## src/rtl/fp_addsub_pipe.sv

```systemverilog
// Four-stage elastic floating-point adder/subtractor (unpack, align, add/normalise, round/pack).
// Define FPADD_RNE_EN for round-to-nearest-even; otherwise results are truncated toward zero.
module fp_addsub_pipe #(
    parameter int EXP_W = 8,
    parameter int MAN_W = 23
) (
    input  logic                   clk,
    input  logic                   rst,
    input  logic                   in_valid,
    output logic                   in_ready,
    input  logic [EXP_W+MAN_W:0]   ip1,
    input  logic [EXP_W+MAN_W:0]   ip2,
    input  logic                   sub,
    output logic                   out_valid,
    input  logic                   out_ready,
    output logic [EXP_W+MAN_W:0]   result,
    output logic [3:0]             flags
);
    localparam int W      = 1 + EXP_W + MAN_W;
    localparam int MW     = MAN_W + 4;
    localparam int SH_MAX = MAN_W + 3;
    localparam int SHW    = $clog2(SH_MAX + 1);
    localparam int LZW    = $clog2(MW + 1);
    localparam int XW     = EXP_W + LZW + 2;
    localparam logic signed [XW-1:0] EMAX_X = XW'((1 << EXP_W) - 1);

    logic r1_valid, r2_valid, r3_valid, r4_valid;
    logic w_ld1, w_ld2, w_ld3, w_ld4;

    // Each stage loads when empty or when the stage below it loads.
    assign w_ld4     = !r4_valid || out_ready;
    assign w_ld3     = !r3_valid || w_ld4;
    assign w_ld2     = !r2_valid || w_ld3;
    assign w_ld1     = !r1_valid || w_ld2;
    assign in_ready  = w_ld1;
    assign out_valid = r4_valid;

    // ---------------- S1: unpack / classify / swap ----------------
    logic             w_a_s, w_b_s, w_a_nan, w_b_nan, w_a_inf, w_b_inf, w_swap;
    logic [EXP_W-1:0] w_a_e, w_b_e, w_l_e, w_s_e;
    logic [MAN_W-1:0] w_a_f, w_b_f;
    logic [W-2:0]     w_a_mag, w_b_mag, w_l_mag, w_s_mag;
    logic             w_l_s, w_s_s;

    assign w_a_s   = ip1[W-1];
    assign w_b_s   = ip2[W-1] ^ sub;
    assign w_a_e   = ip1[W-2:MAN_W];
    assign w_b_e   = ip2[W-2:MAN_W];
    assign w_a_f   = ip1[MAN_W-1:0];
    assign w_b_f   = ip2[MAN_W-1:0];
    assign w_a_nan = (&w_a_e) && (|w_a_f);
    assign w_b_nan = (&w_b_e) && (|w_b_f);
    assign w_a_inf = (&w_a_e) && !(|w_a_f);
    assign w_b_inf = (&w_b_e) && !(|w_b_f);
    // Denormals flush to zero magnitude so they never win the swap.
    assign w_a_mag = (w_a_e == '0) ? '0 : ip1[W-2:0];
    assign w_b_mag = (w_b_e == '0) ? '0 : ip2[W-2:0];
    assign w_swap  = w_b_mag > w_a_mag;
    assign w_l_mag = w_swap ? w_b_mag : w_a_mag;
    assign w_s_mag = w_swap ? w_a_mag : w_b_mag;
    assign w_l_s   = w_swap ? w_b_s : w_a_s;
    assign w_s_s   = w_swap ? w_a_s : w_b_s;
    assign w_l_e   = w_l_mag[W-2:MAN_W];
    assign w_s_e   = w_s_mag[W-2:MAN_W];

    logic             r1_sl, r1_eff_sub, r1_zsign, r1_nan, r1_inf;
    logic [EXP_W-1:0] r1_el, r1_d;
    logic [MAN_W:0]   r1_ml, r1_ms;

    always_ff @(posedge clk) begin
        if (rst) begin
            r1_valid <= 1'b0;
        end else if (w_ld1) begin
            r1_valid   <= in_valid;
            r1_sl      <= w_l_s;
            r1_el      <= w_l_e;
            r1_ml      <= {|w_l_e, w_l_mag[MAN_W-1:0]};
            r1_ms      <= {|w_s_e, w_s_mag[MAN_W-1:0]};
            r1_d       <= w_l_e - w_s_e;
            r1_eff_sub <= w_l_s ^ w_s_s;
            r1_zsign   <= w_l_s & w_s_s;
            r1_nan     <= w_a_nan || w_b_nan || (w_a_inf && w_b_inf && (w_a_s ^ w_b_s));
            r1_inf     <= w_a_inf || w_b_inf;
        end
    end

    // ---------------- S2: align smaller operand ----------------
    logic [SHW-1:0] w_sh;
    logic [MW-1:0]  w_ext_s, w_shifted, w_mask, w_aligned;
    logic           w_sticky;

    always_comb begin
        w_sh = SHW'(SH_MAX);
        if (int'(r1_d) <= SH_MAX) w_sh = SHW'(r1_d);
    end

    assign w_ext_s   = {r1_ms, 3'b000};
    assign w_shifted = w_ext_s >> w_sh;
    assign w_mask    = ~({MW{1'b1}} << w_sh);
    assign w_sticky  = |(w_ext_s & w_mask);
    assign w_aligned = {w_shifted[MW-1:1], w_shifted[0] | w_sticky};

    logic             r2_sl, r2_eff_sub, r2_zsign, r2_nan, r2_inf;
    logic [EXP_W-1:0] r2_el;
    logic [MW-1:0]    r2_big, r2_small;

    always_ff @(posedge clk) begin
        if (rst) begin
            r2_valid <= 1'b0;
        end else if (w_ld2) begin
            r2_valid   <= r1_valid;
            r2_sl      <= r1_sl;
            r2_el      <= r1_el;
            r2_big     <= {r1_ml, 3'b000};
            r2_small   <= w_aligned;
            r2_eff_sub <= r1_eff_sub;
            r2_zsign   <= r1_zsign;
            r2_nan     <= r1_nan;
            r2_inf     <= r1_inf;
        end
    end

    // ---------------- S3: add / normalise ----------------
    function automatic logic [LZW-1:0] f_lzc(input logic [MW-1:0] v);
        f_lzc = '0;
        for (int i = 0; i < MW; i++)
            if (v[i]) f_lzc = LZW'(MW - 1 - i);
    endfunction

    logic [MW:0]           w_sum;
    logic [LZW-1:0]        w_lzc;
    logic [MW-1:0]         w_norm;
    logic signed [XW-1:0]  w_el_x, w_exp3;
    logic                  w_zero3;

    assign w_sum   = r2_eff_sub ? ({1'b0, r2_big} - {1'b0, r2_small})
                                : ({1'b0, r2_big} + {1'b0, r2_small});
    assign w_lzc   = f_lzc(w_sum[MW-1:0]);
    assign w_el_x  = XW'(r2_el);
    assign w_zero3 = (w_sum == '0);

    always_comb begin
        w_norm = w_sum[MW-1:0] << w_lzc;
        w_exp3 = w_el_x - XW'(w_lzc);
        if (w_sum[MW]) begin
            w_norm = {w_sum[MW:2], w_sum[1] | w_sum[0]};
            w_exp3 = w_el_x + XW'(1);
        end
    end

    logic                 r3_sign, r3_nan, r3_inf, r3_zero;
    logic signed [XW-1:0] r3_exp;
    logic [MW-1:0]        r3_m;

    always_ff @(posedge clk) begin
        if (rst) begin
            r3_valid <= 1'b0;
        end else if (w_ld3) begin
            r3_valid <= r2_valid;
            r3_sign  <= w_zero3 ? r2_zsign : r2_sl;
            r3_exp   <= w_exp3;
            r3_m     <= w_norm;
            r3_nan   <= r2_nan;
            r3_inf   <= r2_inf;
            r3_zero  <= w_zero3;
        end
    end

    // ---------------- S4: round / pack ----------------
    logic                 w_inc;
    logic [MAN_W+1:0]     w_rnd;
    logic signed [XW-1:0] w_exp4;
    logic [MAN_W-1:0]     w_frac4;
    logic [W-1:0]         w_res;
    logic [3:0]           w_flg;

`ifdef FPADD_RNE_EN
    assign w_inc = r3_m[2] & (r3_m[1] | r3_m[0] | r3_m[3]);
`else
    logic w_unused_grs;
    assign w_inc        = 1'b0;
    assign w_unused_grs = ^r3_m[2:0];
`endif

    assign w_rnd = {1'b0, r3_m[MW-1:3]} + {{(MAN_W+1){1'b0}}, w_inc};

    always_comb begin
        w_exp4  = r3_exp;
        w_frac4 = w_rnd[MAN_W-1:0];
        if (w_rnd[MAN_W+1]) begin
            w_exp4  = r3_exp + XW'(1);
            w_frac4 = w_rnd[MAN_W:1];
        end
        w_res = {r3_sign, w_exp4[EXP_W-1:0], w_frac4};
        w_flg = 4'b0000;
        if (r3_nan) begin
            w_res = {1'b0, {EXP_W{1'b1}}, 1'b1, {(MAN_W-1){1'b0}}};
            w_flg = 4'b1000;
        end else if (r3_inf) begin
            w_res = {r3_sign, {EXP_W{1'b1}}, {MAN_W{1'b0}}};
        end else if (r3_zero) begin
            w_res = {r3_sign, {(W-1){1'b0}}};
            w_flg = 4'b0001;
        end else if (w_exp4 >= EMAX_X) begin
            w_res = {r3_sign, {EXP_W{1'b1}}, {MAN_W{1'b0}}};
            w_flg = 4'b0100;
        end else if (w_exp4[XW-1] || (w_exp4 == '0)) begin
            w_res = {r3_sign, {(W-1){1'b0}}};
            w_flg = 4'b0011;
        end
    end

    logic [W-1:0] r_result;
    logic [3:0]   r_flags;

    always_ff @(posedge clk) begin
        if (rst) begin
            r4_valid <= 1'b0;
            r_result <= '0;
            r_flags  <= '0;
        end else if (w_ld4) begin
            r4_valid <= r3_valid;
            if (r3_valid) begin
                r_result <= w_res;
                r_flags  <= w_flg;
            end
        end
    end

    assign result = r_result;
    assign flags  = r_flags;

endmodule

```

## config.mk

```make
export PLATFORM = asap7
export DESIGN_NAME = fp_addsub_pipe
export DESIGN_NICKNAME = d
export VERILOG_FILES = /design/src/rtl/fp_addsub_pipe.sv
export SDC_FILE = /design/constraint.sdc
export NUM_CORES = 1
export LEC_CHECK = 0
export BUFFER_PORTS_ARGS = -buffer_cell BUFx2_ASAP7_75t_R
export CORE_ASPECT_RATIO = 0.7
export CORE_MARGIN = 2
export CORE_UTILIZATION = 52
export CORNER = TC
export CTS_CLUSTER_DIAMETER = 30
export DETAILED_ROUTE_END_ITERATION = 16
export GPL_TIMING_DRIVEN = 1
export PLACE_DENSITY_LB_ADDON = 0.08
export REMOVE_ABC_BUFFERS = 1
export SYNTH_ARGS = -nofsm -noshare
export SYNTH_HDL_FRONTEND = slang
export SYNTH_SLANG_ARGS = --single-unit
```

## constraint.sdc

```tcl
# times in ps, capacitances in fF
create_clock -name clk -period 950 [get_ports clk]
set_input_delay 47.5 -clock clk [delete_from_list [all_inputs] [get_ports clk]]
set_output_delay 47.5 -clock clk [all_outputs]
set_load 1 [all_outputs]
```

## asap7_excerpts/config.mk

```make
# Excerpt of asap7/config.mk
# A value set with ?= is a default, which the design's own settings replace.
export DONT_USE_CELLS          = *x1p*_ASAP7* *xp*_ASAP7*
export DONT_USE_CELLS          += SDF* ICG*
export MIN_ROUTING_LAYER       ?= M2
export MIN_CLK_ROUTING_LAYER   ?= M4
export MAX_ROUTING_LAYER       ?= M7
```

## asap7_excerpts/tech.lef

```lef
# Excerpt of asap7/lef/asap7_tech_1x_201209.lef
LAYER M2
  TYPE ROUTING ;
  DIRECTION HORIZONTAL ;
  WIDTH 0.018 ;
  PITCH 0.045 0.036 ;
END M2
LAYER M3
  TYPE ROUTING ;
  DIRECTION VERTICAL ;
  PITCH 0.036 ;
  WIDTH 0.018 ;
END M3
LAYER M4
  TYPE ROUTING ;
  DIRECTION HORIZONTAL ;
  PITCH 0.048 ;
  WIDTH 0.024 ;
END M4
LAYER M5
  TYPE ROUTING ;
  DIRECTION VERTICAL ;
  PITCH 0.048 ;
  WIDTH 0.024 ;
END M5
LAYER M6
  TYPE ROUTING ;
  DIRECTION HORIZONTAL ;
  PITCH 0.064 ;
  WIDTH 0.032 ;
END M6
LAYER M7
  TYPE ROUTING ;
  DIRECTION VERTICAL ;
  PITCH 0.064 ;
  WIDTH 0.032 ;
  TYPE ROUTING ;
  DIRECTION VERTICAL ;
END M7
# Excerpt of asap7/lef/asap7sc7p5t_28_R_1x_220121a.lef
SITE asap7sc7p5t
  CLASS CORE ;
  SIZE 0.054 BY 0.270 ;
END asap7sc7p5t
```

## asap7_excerpts/setRC.tcl

```tcl
# Excerpt of asap7/setRC.tcl
# kohm/um and fF/um, for estimates until the routed wires are extracted.
set_layer_rc -layer M2 -resistance 4.62311E-02 -capacitance 1.84542E-01
set_layer_rc -layer M3 -resistance 3.63251E-02 -capacitance 1.53955E-01
set_layer_rc -layer M4 -resistance 2.03083E-02 -capacitance 1.89434E-01
set_layer_rc -layer M5 -resistance 1.93005E-02 -capacitance 1.71593E-01
set_layer_rc -layer M6 -resistance 1.18619E-02 -capacitance 1.76146E-01
set_layer_rc -layer M7 -resistance 1.25311E-02 -capacitance 1.47030E-01
set_wire_rc -signal -resistance 3.23151E-02 -capacitance 1.73323E-01
set_wire_rc -clock -resistance 5.13971E-02 -capacitance 1.44549E-01
```

## asap7_excerpts/cells.lib

```liberty
/* Parts of the Liberty data used for synthesis and timing (excerpt, values as in the source).
   Cells: for some kinds of gate, the type with the most total area after synthesis (run 1). Some
   cells of the worst setup path after synthesis (run 1) are included. Some of that path's arcs have
   their delay table, in full. Where several tables fit an arc's edges, the slowest sets its delay;
   tables that set no delay on this path are left out. Further tables are examples, with their first
   few index points only. All files have the units and conditions of the first. Everything else is
   left out. */
/* asap7/lib/NLDM/asap7sc7p5t_AO_RVT_TT_nldm_211120.lib.gz */
library (asap7sc7p5t_AO_RVT_TT_nldm_211120) {
  delay_model : table_lookup;
  capacitive_load_unit (1,ff);
  leakage_power_unit : "1pW";
  time_unit : "1ps";
  voltage_unit : "1V";
  nom_temperature : 25;
  nom_voltage : 0.7;
  operating_conditions (PVT_0P7V_25C) {
    process : 1;
    temperature : 25;
    voltage : 0.7;
  }
  cell (AO21x1_ASAP7_75t_R) {
    area : 0.08748;
    leakage_power () {
      value : 121.333;
    }
    pin (Y) {
      direction : output;
      function : "(A1 * A2) + (B)";
      max_capacitance : 46.08;
    }
    pin (A1) {
      direction : input;
      capacitance : 0.556025;
    }
    pin (A2) {
      direction : input;
      capacitance : 0.57002;
    }
    pin (B) {
      direction : input;
      capacitance : 0.570737;
    }
  }
}
/* asap7/lib/NLDM/asap7sc7p5t_OA_RVT_TT_nldm_211120.lib.gz */
library (asap7sc7p5t_OA_RVT_TT_nldm_211120) {
  cell (OA21x2_ASAP7_75t_R) {
    area : 0.10206;
    leakage_power () {
      value : 177.822;
    }
    pin (Y) {
      direction : output;
      function : "(A1 * B) + (A2 * B)";
      max_capacitance : 92.16;
    }
    pin (A1) {
      direction : input;
      capacitance : 0.554684;
    }
    pin (A2) {
      direction : input;
      capacitance : 0.584891;
    }
    pin (B) {
      direction : input;
      capacitance : 0.572654;
    }
  }
}
/* asap7/lib/NLDM/asap7sc7p5t_SEQ_RVT_TT_nldm_220123.lib */
library (asap7sc7p5t_SEQ_RVT_TT_nldm_220123) {
  lu_table_template (delay_template_7x7) {
    variable_1 : input_net_transition;
    variable_2 : total_output_net_capacitance;
  }
  power_lut_template (passive_power_template_7x1) {
    variable_1 : input_transition_time;
  }
  cell (DFFHQNx1_ASAP7_75t_R) {
    area : 0.2916;
    leakage_power () {
      value : 229.737;
    }
    pin (QN) {
      direction : output;
      function : "IQN";
      max_capacitance : 46.08;
      timing () {
        related_pin : "CLK";
        timing_sense : non_unate;
        timing_type : rising_edge;
        cell_fall (delay_template_7x7) {
          index_1 ("5, 10, 20, 40, 80, 160, 320");
          index_2 ("0.72, 1.44, 2.88, 5.76, 11.52, 23.04, 46.08");
          values ( \
            "45.3965, 50.6291, 58.9449, 71.3712, 92.0028, 130.155, 205.035", \
            "47.1353, 52.3665, 60.6831, 73.1098, 93.7363, 131.906, 206.78", \
            "50.4067, 55.6394, 63.9543, 76.3841, 97.0178, 135.181, 210.049", \
            "56.0443, 61.2689, 69.5821, 82.014, 102.663, 140.816, 215.688", \
            "63.7522, 69.0054, 77.3232, 89.7627, 110.403, 148.556, 223.446", \
            "74.2208, 79.4393, 87.7537, 100.194, 120.85, 159.017, 233.905", \
            "88.24, 93.4425, 101.744, 114.199, 134.848, 173.039, 247.907" \
          );
        }
      }
    }
    pin (CLK) {
      direction : input;
      capacitance : 0.474736;
      internal_power () {
        when : "(!D * !QN)";
        fall_power (passive_power_template_7x1) {
          index_1 ("5, 10");
          values ( \
            "0.573837, 0.570405" \
          );
        }
      }
    }
    pin (D) {
      direction : input;
      capacitance : 0.558822;
    }
    ff (IQN,IQNN) {
      clocked_on : "CLK";
      next_state : "!D";
    }
  }
}
/* asap7/lib/NLDM/asap7sc7p5t_SIMPLE_RVT_TT_nldm_211120.lib.gz */
library (asap7sc7p5t_SIMPLE_RVT_TT_nldm_211120) {
  lu_table_template (delay_template_7x7_x1) {
    variable_1 : input_net_transition;
    variable_2 : total_output_net_capacitance;
  }
  cell (XNOR2x2_ASAP7_75t_R) {
    area : 0.16038;
    pin (Y) {
      direction : output;
      function : "(A * B) + (!A * !B)";
      max_capacitance : 92.16;
      timing () {
        related_pin : "B";
        timing_sense : negative_unate;
        timing_type : combinational;
        when : "!A";
        cell_rise (delay_template_7x7_x1) {
          index_1 ("5, 10, 20, 40, 80, 160, 320");
          index_2 ("1.44, 2.88, 5.76, 11.52, 23.04, 46.08, 92.16");
          values ( \
            "28.2009, 31.5034, 37.5101, 49.0756, 71.9245, 117.524, 208.631", \
            "29.7374, 33.0178, 39.0257, 50.5758, 73.4686, 119.048, 210.176", \
            "32.7222, 36.0274, 42.0367, 53.5888, 76.4557, 122.054, 213.177", \
            "37.669, 40.9712, 46.978, 58.5278, 81.3783, 126.973, 218.096", \
            "44.5061, 47.8157, 53.7842, 65.2982, 88.2336, 133.836, 224.96", \
            "53.7529, 57.0743, 63.1054, 74.6642, 97.5038, 143.118, 234.351", \
            "66.361, 69.7337, 75.8047, 87.4162, 110.3, 156.066, 247.003" \
          );
        }
      }
    }
    pin (A) {
      direction : input;
      capacitance : 0.972655;
    }
    pin (B) {
      direction : input;
      capacitance : 0.940348;
    }
  }
}
```

# After elaboration in Yosys (flattened, before gate mapping)
# Index checks and enable logic that the tools add are counted.
word_totals:
  register_bits: 218
  word_cells: 132
op_classes:
  add_sub_neg: 5
  magnitude_cmp: 3
  shift: 3
  n_mux: 48
  n_bitwise: 9
  reduce_logical: 35
op_table:
  columns: ["operator", "count"]
  rows:
  - ["$mux W31", 8]
  - ["$mux W5", 28]
  - ["$reduce_or A23 Y1", 2]
  - ["$mux W32", 1]
  - ["$gt A31 B31 Y1", 1]
  - ["$add A27 B27 Y28", 1]
  - ["$logic_not A28 Y1", 1]
  - ["$mux W28", 1]
  - ["$sub A27 B27 Y28", 1]
  - ["$and A27 B27 Y27", 1]
  - ["$not A27 Y27", 1]
  - ["$reduce_or A27 Y1", 1]
  - ["$shl A27 B5 Y26", 1]
  - ["$shl A27 B5 Y27 const A", 1]
  - ["$shr A27 B5 Y27", 1]
  - ["$mux W26", 1]
  - ["$logic_not A8 Y1", 2]
  - ["$reduce_and A8 Y1", 2]
  - ["$reduce_or A8 Y1", 2]
  - ["$ge A15 B9 Y1 const B", 1]
  - ["$logic_not A15 Y1", 1]
  - ["$mux W15", 1]
  - ["$add A8 B1 Y9 const B", 1]
  - ["$mux W3", 3]
  - ["other kinds (14)", 39]

# Depth between registers and ports, before layout
# Gate-level depths: netlist (run 1).
logic_depth:
  depth_word: 31
  mapped_depth: 24
  ltp_nobuf: 20

# Least setup slack after synthesis (run 1)
# Ideal clock, no wire load.
synth_path:
  path_type: "register -> register"
  startpoint: "register r2_small[3]"
  endpoint: "register r3_exp[4]"
  setup_ps: 18.7
  t_arrival_ps: 698.7
  slack_ps: 232.6
  stages_incl_launch_ff: 25
  synth_period_minus_slack_ps: 717.4
  path_cell_list: "DFFHQNx1 > BUFx2 > OR2x2 > FAx1 > INVx1 > MAJx2 > AO211x2 > AO21x1 > AO211x2 > AO21x1 > OA211x2 > BUFx3 > NAND3x1 > AND5x1 > AND4x1 > BUFx3 > NAND3x1 > INVx1 > BUFx2 > BUFx2 > FAx1 > XNOR2x2 > AO21x1 > XNOR2x2 > OA21x2"
synth_between:
  elab_chain_len: 28
synth_lines:
  columns: ["element", "line", "text"]
  rows:
  - ["from (decl)", "105", "logic [MW-1:0] r2_big, r2_small;"]
  - ["from (signal assigned)", "115", "r2_small <= w_aligned;"]
  - ["$add A27 B27 Y28 / $sub A27 B27 Y28 (equally long branches)", "137, 136", null]
  - ["$mux W28 *", "136", "assign w_sum = r2_eff_sub ? ({1'b0, r2_big} - {1'b0, r2_small})"]
  - ["$mux W5 (24 in a row)", "127", "if (v[i]) f_lzc = LZW'(MW - 1 - i);"]
  - ["$sub A8 B5 Y9", "144", "w_exp3 = w_el_x - XW'(w_lzc);"]
  - ["$mux W15 *", "145", "if (w_sum[MW]) begin"]
  - ["to (signal assigned)", "161", "r3_exp <= w_exp3;"]
  - ["to (decl)", "152", "logic signed [XW-1:0] r3_exp;"]
# Mark *: on every way between the ends. The rest lies on a longest branch, timed or not.
# A chain may end at the register's enable or synchronous reset.

# Worst setup path in the final report (run 1)
layout_path:
  startpoint: "register r2_small[4]"
  endpoint: "register r3_exp[4]"
layout_between:
  elab_chain_len: 27
layout_lines:
  columns: ["element", "line"]
  rows:
  - ["$add A27 B27 Y28 / $sub A27 B27 Y28 (equally long branches)", "137, 136"]
  - ["$mux W28 *", "136"]
  - ["$mux W5 (23 in a row)", "127"]
  - ["$sub A8 B5 Y9", "144"]
  - ["$mux W15 *", "145"]
# Marked as above.

# Use of the excerpt's cells after synthesis (run 1)
synth_cell_usage:
  columns: ["cell", "count", "total_area_um2"]
  rows:
  - ["DFFHQNx1", 210, 61.236]
  - ["OA21x2", 183, 18.677]
  - ["AO21x1", 186, 16.271]
  - ["XNOR2x2", 49, 7.859]
  - ["other types (43)", 1706, 170.469]
  - ["all cells", 2334, 274.512]

# Cell delays on the worst setup path before layout (run 1)
# Ideal clock, no wire load.
synth_path_start:
  path_type: "register -> register"
  launch_clk_at_ps: 0.0
synth_arcs:
  columns: ["cell", "pins", "edge_in_out", "input_slew_ps", "fanout", "output_load_fF", "arc_delay_ps"]
  rows:
  - ["DFFHQNx1", "CLK->QN", "rise->fall", 0.0, 1, 0.53, 42.3]
  - ["BUFx2", "A->Y", "fall->fall", 17.1, 7, 5.29, 30.1]
  - ["OR2x2", "B->Y", "fall->fall", 22.2, 1, 1.49, 28.1]
  - ["FAx1", "CI->CON", "fall->rise", 11.8, 2, 1.17, 24.3]
  - ["INVx1", "A->Y", "rise->fall", 45.3, 2, 1.50, 18.9]
  - ["MAJx2", "C->Y", "fall->fall", 20.8, 2, 1.81, 32.7]
  - ["AO211x2", "A2->Y", "fall->fall", 14.4, 3, 1.64, 26.7]
  - ["AO21x1", "A1->Y", "fall->fall", 11.4, 2, 1.45, 24.7]
  - ["AO211x2", "A1->Y", "fall->fall", 14.6, 2, 0.98, 24.8]
  - ["AO21x1", "A2->Y", "fall->fall", 9.2, 2, 1.09, 21.6]
  - ["OA211x2", "A2->Y", "fall->fall", 12.2, 1, 0.63, 31.3]
  - ["BUFx3", "A->Y", "fall->fall", 12.8, 5, 4.44, 23.6]
  - ["NAND3x1", "C->Y", "fall->rise", 14.7, 1, 0.51, 16.8]
  - ["AND5x1", "E->Y", "rise->rise", 18.0, 8, 4.82, 59.0]
  - ["AND4x1", "D->Y", "rise->rise", 51.2, 1, 0.63, 35.2]
  - ["BUFx3", "A->Y", "rise->rise", 14.6, 6, 4.82, 23.8]
  - ["NAND3x1", "A->Y", "rise->fall", 18.4, 6, 3.13, 18.0]
  - ["INVx1", "A->Y", "fall->rise", 26.4, 3, 1.64, 17.9]
  - ["BUFx2", "A->Y", "rise->rise", 21.1, 10, 6.12, 32.6]
  - ["BUFx2", "A->Y", "rise->rise", 30.5, 10, 7.97, 38.9]
  - ["FAx1", "B->CON", "rise->fall", 38.7, 1, 0.97, 27.5]
  - ["XNOR2x2", "A->Y", "fall->fall", 32.2, 1, 0.57, 31.5]
  - ["AO21x1", "A2->Y", "fall->fall", 9.3, 1, 0.84, 20.6]
  - ["XNOR2x2", "B->Y", "fall->rise", 11.0, 1, 0.58, 28.1]
  - ["OA21x2", "A2->Y", "rise->rise", 9.6, 1, 0.56, 19.6]
synth_capture:
  t_arrival_ps: 698.7
  required_ps: 931.3
  slack_ps: 232.6

==> results of run 1 <==
[worst reg2reg max path: stages (launching register included)]
cell,delay (ps)
DFFHQNx1,94
OA211x2,65
OR5x1,60
AO31x2,29
OA21x2,30
AO221x1,38
OA31x2,28
XNOR2x1,20
AO221x1,38
OR3x1,84
NAND2x1,118
AO221x1,58
AO221x1,35
NAND2x1,15
FAx1,25
XNOR2x2,42
AO21x1,21
XNOR2x2,29
OA21x2,20
[state kept, by name, summed over array words and instances, names as in the netlist, 4 cells and up]
name      cells
r3_exp       10
r1_d          8
flags         4
r2_el         8
r2_small     27
r1_ms        24
r3_m         23
r1_el         8
r1_ml        24
r2_big       24
result       32
[routing by layer]
| layer | vias to the layer above | GRT usage (%) | wire (um) |
|---|---|---|---|
| M1 | 8410 | - | - |
| M2 | 12450 | 31.40 | 3119 |
| M3 | 1828 | 19.05 | 2945 |
| M4 | 156 | 4.667 | 1128 |
| M5 | 7 | 1.361 | 148 |
| M6 | 0 | 0 | 2 |
| M7 | - | 0 | 0 |
[cells in the mapped netlist (17+ instances only)]
cell type / instances / area [sq um]
AO21x1: 186 / 16.27
OAI21x1: 52 / 6.065
NAND2x1: 169 / 14.78
OR5x1: 26 / 3.033
AO221x1: 34 / 4.957
AND3x1: 95 / 8.311
AND2x2: 120 / 10.50
AO22x1: 26 / 3.412
DFFHQNx1: 210 / 61.24
AOI22x1: 21 / 3.062
OA21x2: 183 / 18.68
OR3x1: 156 / 13.65
NOR2x1: 77 / 6.736
OA211x2: 109 / 12.71
BUFx2: 162 / 11.81
AOI21x1: 94 / 10.96
OR4x1: 38 / 3.878
MAJx2: 40 / 5.249
XNOR2x2: 49 / 7.859
XOR2x2: 33 / 5.293
INVx1: 153 / 6.692
OA31x2: 17 / 3.718
BUFx3: 20 / 1.750
AO32x1: 26 / 3.033
AND4x1: 52 / 5.307
OR2x2: 70 / 6.124
[area by class of cell]
| type | instances | area (sq um) |
|---|---|---|
| multi-input combinational | 1785 | 192.5 |
| timing repair buffer | 132 | 10.03 |
| clock inverter | 4 | 0.3791 |
| tap | 176 | 5.132 |
| sequential | 210 | 61.24 |
| inverter | 153 | 6.692 |
| fill | 2917 | 237.3 |
| clock buffer | 17 | 4.243 |
[power by group through the flow]
| stage | Clock [W] | Sequential (W) | Combinational [W] |
|---|---|---|---|
| global route | 0.000199 | 0.000374 | 0.000604 |
| finish | 0.000189 | 0.000372 | 0.000584 |
| floorplan | 0 | 0.000374 | 0.000485 |
| detailed placement | 0 | 0.000380 | 0.000572 |
| CTS | 0.000191 | 0.000371 | 0.000574 |
| global placement | 0 | 0.000379 | 0.000572 |
[cells by family (layout without fill, tap and decap cells)]
kind of cell | count (synthesis) | after routing | synth area share (%)
compound gates | 828 | 828 | 35.31
buf+inv | 339 | 306 | 7.579
xor+xnor | 87 | 87 | 5.109
fa+ha+maj | 43 | 43 | 2.135
simple gates | 827 | 827 | 27.56
flops | 210 | 210 | 22.31
[how the worst min path moves through the flow]
| stage | startpoint | endpoint | slack [ps] | cells past startpoint |
|---|---|---|---|---|
| 6_report | ip1[31] | r1_zsign | 2 | 3 |
| 3_5_place_dp | r3_m[9] | r3_m[9] | 52 | 1 |
| 4_1_cts | ip1[31] | r1_zsign | 0.5 | 3 |
| 2_1_floorplan | rst | out_valid | 42 | 1 |
| 3_3_place_gp | r3_m[9] | r3_m[9] | 52 | 1 |
| 5_1_grt | ip1[31] | r1_zsign | 0.3 | 3 |
[layout by cell type, fill, tap and decap left out, types with 4 or more instances in the layout]
cell type and n:
INVx1 153, AO221x1 34, OR2x2 70, OA211x2 109, OA222x2 14, NOR3x1 4, AND5x1 9, AOI211x1 16
BUFx2 109, OA22x2 8, AO211x2 7, NAND2x1 169, AND4x1 52, AOI22x1 21, AO31x2 6, AO21x1 186
OA31x2 17, OR5x1 26, NAND3x1 9, MAJx2 40, XNOR2x2 49, AND2x2 120, BUFx16f 10, BUFx3 23
OR4x1 38, AO22x1 26, OR3x1 156, XNOR2x1 5, AO32x1 26, OA21x2 183, AND3x1 95, OAI22x1 16
DFFHQNx1 210, XOR2x2 33, NOR2x1 77, AOI21x1 94, OAI21x1 52, AOI221x1 4
[timing repair]
action                    in CTS  in global routing
resized for setup              0                  0
hold buffers                   2                  0
hold endpoints to repair       2                  0
setup buffers                  0                  0
[per-stage QoR]
step | instance area, sq um | std cells
2_1_floorplan | 260.4 | 2148
3_3_place_gp | 275.4 | 2454
3_5_place_dp | 275.4 | 2454
4_1_cts | 280.2 | 2477
5_1_grt | 280.2 | 2477
6_report | 280.2 | 2477
==> flow_summary.ini, run 1 <==
[status]
status = complete, no violations

[route]
wl_per_cell_um = 2.965
vias_per_cell = 9.226
routed_wl_um = 7345
drt_iter0_markers = 689
num_vias = 22850
first_pass_iters = 4
antenna_left = 0
drc = 0

[worst_setup_path]
crit_type = register to register
crit_top_cell = AO221x1
cp-start-kind = register
crit_chain = OA211x2, OR5x1, AO31x2, OA21x2, AO221x1, OA31x2, XNOR2x1, AO221x1, OR3x1, NAND2x1, AO221x1, AO221x1, NAND2x1, FAx1, XNOR2x2, AO21x1, XNOR2x2, OA21x2
path_buf_inv = 0
critPathCapture = r3_exp[4]
cp_slowest_cell = NAND2x1
r2r-end = r3_exp[4]
r2r_slack_ps = 89
critPathCaptureType = register
cpPeakStageDelay_ps = 105
cp.depth = 18
arrival_ps = 929
cp_top_family = compound AO/OA/AOI/OAI gates
r2r_start = r2_small[4]
worst-r2r-cell-count = 18
cp.required_ps = 1018
worstPathMaxFanout = 22
startpoint = r2_small[4]

[clocking]
clockBufferDepth = 3
cts_buffers = 13
cts-root-buf = BUFx8
tritoncts = done
clk_latency_ps = 83
clk_pin_slew_worst_paths_ps = 19
htreeDepth = 1
clkSinkCount = 210

[power]
ir_drop_uv = 1830
p_per_area_nw_per_um2 = 4083
leakage_nw = 239.0
p_switching_w = 0.0004562
p_int_w = 0.0006875
pwr-share-seq_pct = 32.5
power_frac_comb_pct = 51.0
pwr-share-clk_pct = 16.5
swShare_pct = 39.88
power_w = 0.001144

[sta]
period_share_pct = 90.66
holdWs_ps = 1.895
setup_viol = 0
hold_viol = 0
layout_min_cycle_time_ps = 861.2
worst_slew_pin_slew_ps = 258.9
fmax_mhz = 1161
final.setup_skew_ps = 8.619
fin_ws_ps = 88.78
drv_slew = 0
slew_headroom_pct = 19.09
fin_tns_setup_ps = 0
grt_setup_unrepaired = no

[logic_synthesis]
synth-seq-cells = 210
ys_seq_area_share_pct = 22.31
synthArstFlopShare_pct = 0
synthesis.area_sq_um = 274.5
ys.flop_type = DFFHQNx1
synth.distinct_cells = 47
synthCells = 2334
syn_avg_cell_area_sq_um = 0.1176
synth_warnings = 1

[cells_and_area]
area_growth_pct = 2.066
antenna_cells = 0
final_util_pct = 54.15
finalNetCount = 2367
drive_gt1_share_pct = 35.64

[floorplan]
die_area_sq_um = 730.6
coreArea_sq_um = 517.4
start_util_pct = 53.05
row_count = 70
die_w_um = 31.46
io_pins = 107
dieHeight_um = 23.22

[global_routing]
first_global_vias = 19420
grt_pass1_wl_um = 11010
gr-total-overflow = 0
grt_max_degree = 66
grtUsageTotal_pct = 11.53

[placed_design]
pre_cts_slack_ps = 109.5
hpwl_um = 5790
port_buffers = 106
globalplace.congestion = 0.6398

[run]
drv_cap = 0

[worst_hold_path]
hold_path_class = input port to register
No activity file was read; power rests on OpenSTA's default activity.
==> run 2, diff against run 1 <==
- RECOVER_POWER: unset -> 50
==> run 2 against run 1 <==
Via count decreased by 0.51%; setup slack got worse by 0.51 ps; clock skew fell by 0.13 ps; hold slack got worse by 0.53 ps; critical path depth is the same; sequential share of layout area is essentially flat; cell count did not move; critical endpoint unchanged.
==> flow_summary.ini, run 2 (synthesis gave the netlist of run 1 again) <==
[clocking]
htreeDepth = 1
clk_latency_ps = 83
clk_pin_slew_worst_paths_ps = 20
tritoncts = done
cts_setup_buffers = 0
ctsResizeCount = 0
cts-root-buf = BUFx8
cts_buffers = 13
holdBufCountCts = 2
clockBufferDepth = 3
clkSinkCount = 210

[placed_design]
hpwl_um = 5790
globalplace.congestion = 0.6398
pre_cts_slack_ps = 109.5
port_buffers = 106

[floorplan]
io_pins = 107
start_util_pct = 53.05
die_w_um = 31.46
dieHeight_um = 23.22
coreArea_sq_um = 517.4
die_area_sq_um = 730.6
row_count = 70

[cells_and_area]
final_cell_mix = DFFHQNx1, AO21x1, OA21x2
antenna_cells = 0
final_util_pct = 54.13
area_growth_pct = 2.024
largest_register_ffs = 32
finalNetCount = 2367
drive_gt1_share_pct = 35.64
final_common_cell = DFFHQNx1

[route]
drc = 0
first_pass_iters = 4
routed_wl_um = 7365
wl_m3_um = 2965
wl_m2_um = 3151
m4_length_um = 1104
drt_iter0_markers = 679
num_vias = 22740
wl_per_cell_um = 2.973
vias_per_cell = 9.179
antenna_left = 0

[power]
leakage_nw = 238.7
p_per_area_nw_per_um2 = 4086
ir_drop_uv = 1829

[global_routing]
grt_pass1_wl_um = 11010
grt_max_degree = 66
gr-total-overflow = 0
grtUsageTotal_pct = 11.53
first_global_vias = 19420

[sta]
holdWs_ps = 1.365
worst_slew_pin_slew_ps = 300.3
setup_viol = 0
grt_setup_unrepaired = no
fin_ws_ps = 88.26
period_share_pct = 90.71
final.setup_skew_ps = 8.489
slew_headroom_pct = 6.166
layout_min_cycle_time_ps = 861.7
drv_slew = 0
hold_viol = 0
fmax_mhz = 1160

[worst_setup_path]
cp.required_ps = 1018
arrival_ps = 930
cp-start-kind = register
worstPathMaxFanout = 22
critPathCaptureType = register
crit_type = register to register

[run]
drv_cap = 0

[status]
status = complete, no violations

[worst_hold_path]
hold_path_class = input port to register
==> run 2: cell types whose count changed in the layout (fill, tap and decap cells not counted) <==
cell	delta
BUFx3	-3
BUFx6f	-1
BUFx2	+4
==> run 2: power breakdown <==
group,internal (W),switching (W),leakage (nW),total (W)
Clock,0.0000950,0.0000938,6.94,0.000189
Sequential,0.000323,0.0000488,47.4,0.000372
Combinational,0.000270,0.000314,184,0.000584
Total,0.000688,0.000457,239,0.00114
==> run 2: routing by layer <==
layer / vias up / GRT usage, % / share of wire, %
M1: 8410 / - / -
M2: 12440 / 31.40 / 43
M3: 1754 / 19.05 / 40
M4: 134 / 4.667 / 15
M5: 0 / 1.361 / 1.9
M6: 0 / 0 / 0
M7: - / 0 / 0
==> run 2: metrics by stage <==
step	instances	total power, W	TNS, ps	instance area (sq um)
2_1_floorplan	2148	0.0008587	-376.7	260.4
3_3_place_gp	2454	0.0009509	0	275.4
3_5_place_dp	2454	0.0009520	0	275.4
4_1_cts	2477	0.001137	0	280.2
5_1_grt	2477	0.001176	0	280.1
6_report	2477	0.001144	0	280.1
==> run 2: layout make-up <==
class                      instances  area (sq um)
clock inverter                     4        0.3791
clock buffer                      17         4.243
sequential                       210         61.24
tap                              176         5.132
fill                            2918         237.4
timing repair buffer             132         9.914
inverter                         153         6.692
multi-input combinational       1785         192.5
==> run 2: worst paths after layout <==
path	startpoint	endpoint	slack, ps	depth (start not counted)
max	r2_small[4]	r3_exp[4]	88	18
min	ip1[31]	r1_zsign	1	3
max reg2reg	r2_small[4]	r3_exp[4]	88	18
min reg2reg	r3_m[9]	r3_m[9]	52	1
==> run 2: critical path, cell delays in order (launching register included) <==
cell	delay, ps
DFFHQNx1	94
OA211x2	64
OR5x1	60
AO31x2	29
OA21x2	30
AO221x1	38
OA31x2	28
XNOR2x1	20
AO221x1	38
OR3x1	86
NAND2x1	106
AO221x1	57
AO221x1	34
NAND2x1	15
FAx1	25
XNOR2x2	42
AO21x1	21
XNOR2x2	28
OA21x2	20
==> run 3, diff against run 2 <==
- REMOVE_ABC_BUFFERS: 1 -> unset
==> run 3 against run 2 <==
Wire length decreased by 1.8%; sequential power about the same; clock-buffer cell count increased by 3; setup slack improved by 36 ps; sequential share of layout area decreased by 0.10 points; fmax increased by 4.3%; non-clock buffer count unchanged; critical path type unchanged; critical endpoint unchanged; largest cell class unchanged; highest routed layer unchanged.
==> flow_summary.ini, run 3 (synthesis gave the netlist of run 1 again) <==
[route]
antenna_left = 0
vias_per_cell = 9.144
num_vias = 22680
drt_iter0_markers = 735
drc = 0
routed_wl_um = 7229
wl_per_cell_um = 2.915
first_pass_iters = 4

[sta]
grt_setup_unrepaired = no
worst_slew_pin_slew_ps = 252.8
setup_viol = 0
hold_viol = 0
fin_tns_setup_ps = 0
slew_headroom_pct = 21.01
final.setup_skew_ps = 7.882
period_share_pct = 86.96
fmax_mhz = 1211
layout_min_cycle_time_ps = 826.1
drv_slew = 0
fin_ws_ps = 123.9

[cells_and_area]
fillers = 2861
design_area_sq_um = 281.4
final_cell_mix = DFFHQNx1, AO21x1, OA21x2
multiInputGateArea_sq_um = 192.5
largest_register_ffs = 32
final_util_pct = 54.38
area_growth_pct = 2.507
finalNetCount = 2368
antenna_cells = 0
seq_area_sq_um = 61.24
drive_gt1_share_pct = 35.72
final_common_cell = DFFHQNx1
final_cells = 2480

[global_routing]
grtUsageTotal_pct = 11.22
grt_max_degree = 66
gr-total-overflow = 0
grt_pass1_wl_um = 10730
first_global_vias = 18920

[power]
power_frac_comb_pct = 50.2
swShare_pct = 39.85
p_per_area_nw_per_um2 = 4168
leakage_nw = 239.9
ir_drop_uv = 3524
p_int_w = 0.0007051
pwr-share-seq_pct = 31.7
pwr-share-clk_pct = 18.1
p_switching_w = 0.0004674

[worst_setup_path]
startpoint = r2_small[4]
arrival_ps = 893
crit_type = register to register
worst-r2r-cell-count = 19
critPathCapture = r3_exp[4]
worstPathMaxFanout = 22
critPathCaptureType = register
r2r-end = r3_exp[4]
cp.required_ps = 1017
r2r_slack_ps = 124
cp-start-kind = register
r2r_start = r2_small[4]

[placed_design]
port_buffers = 106
globalplace.congestion = 0.6370
numPlacedInstances = 2454
pre_cts_slack_ps = 128.9
hpwl_um = 5618
placed_area_sq_um = 275.4

[floorplan]
coreArea_sq_um = 517.4
row_count = 70
start_util_pct = 53.05
die_area_sq_um = 730.6
die_w_um = 31.46
io_pins = 107
dieHeight_um = 23.22

[clocking]
clk_pin_slew_worst_paths_ps = 17
cts_setup_buffers = 0
clockBufferDepth = 3
clkSinkCount = 210
tritoncts = done
cts_buffers = 14
cts-root-buf = BUFx8
clk_latency_ps = 83
htreeDepth = 1
ctsResizeCount = 0

[status]
status = complete, no violations

[worst_hold_path]
hold_path_class = input port to register

[logic_synthesis]
syn-num-nets = 2406

[run]
drv_cap = 0
run 3: worst min path at each step:
stage / from / to / slack, ps / depth (start not counted)
floorplan: r3_m[25] / r3_m[25] / 50 / 1
finish: in_valid / r1_valid / 4 / 3
detailed placement: r3_inf / r3_inf / 53 / 1
global route: ip1[31] / r1_zsign / 0.5 / 3
global placement: r3_inf / r3_inf / 52 / 1
CTS: in_valid / r1_valid / 0.6 / 3
run 3: repair_timing:
item	CTS	global route
hold endpoints to repair	2	0
hold buffers	2	0
setup endpoints to repair	0	0
run 3: worst max-delay path, cell delays in order, from the launching register on:
cell	delay, ps
DFFHQNx1	96
OA211x2	65
OR5x1	59
AO31x2	27
OA21x2	29
AO221x1	38
OA31x2	29
XNOR2x1	20
AO221x1	38
OR3x1	33
BUFx3	36
AND4x1	41
NAND3x1	19
BUFx3	34
INVx1	74
FAx1	54
XNOR2x2	45
AO21x1	21
XNOR2x2	29
OA21x2	20
run 3: cell type report:
cell class,count,share of cell area [%]
multi-input cells,1785,68.40
flip-flops and latches,210,21.76
repair buffers,132,3.518
inverters,153,2.378
well taps,176,1.824
clock buffers,20,1.777
clock inverters,4,0.3420
run 3: power groups by stage:
| stage | combinational (W) | clock (W) | sequential [W] |
|---|---|---|---|
| detailed placement | 0.000579 | 0 | 0.000380 |
| global route | 0.000608 | 0.000222 | 0.000374 |
| finish | 0.000589 | 0.000212 | 0.000371 |
| floorplan | 0.000517 | 0 | 0.000363 |
| CTS | 0.000580 | 0.000214 | 0.000372 |
| global placement | 0.000576 | 0 | 0.000379 |
run 3: routing by layer:
metal / GRT usage [%] / up-vias / routed length [um]
M2: 29.14 / 12480 / 2946
M4: 3.526 / 127 / 917
M7: 0 / - / 0
M1: - / 8413 / -
M5: 1.190 / 0 / 147
M6: 0 / 0 / 0
M3: 20.63 / 1657 / 3217
run 3: per-stage QoR:
step	power, W	hold WS [ps]
detailed placement	0.0009585	52.67
floorplan	0.0008801	49.65
global placement	0.0009558	52.06
CTS	0.001165	0.5812
global route	0.001204	0.4529
finish	0.001173	4.231
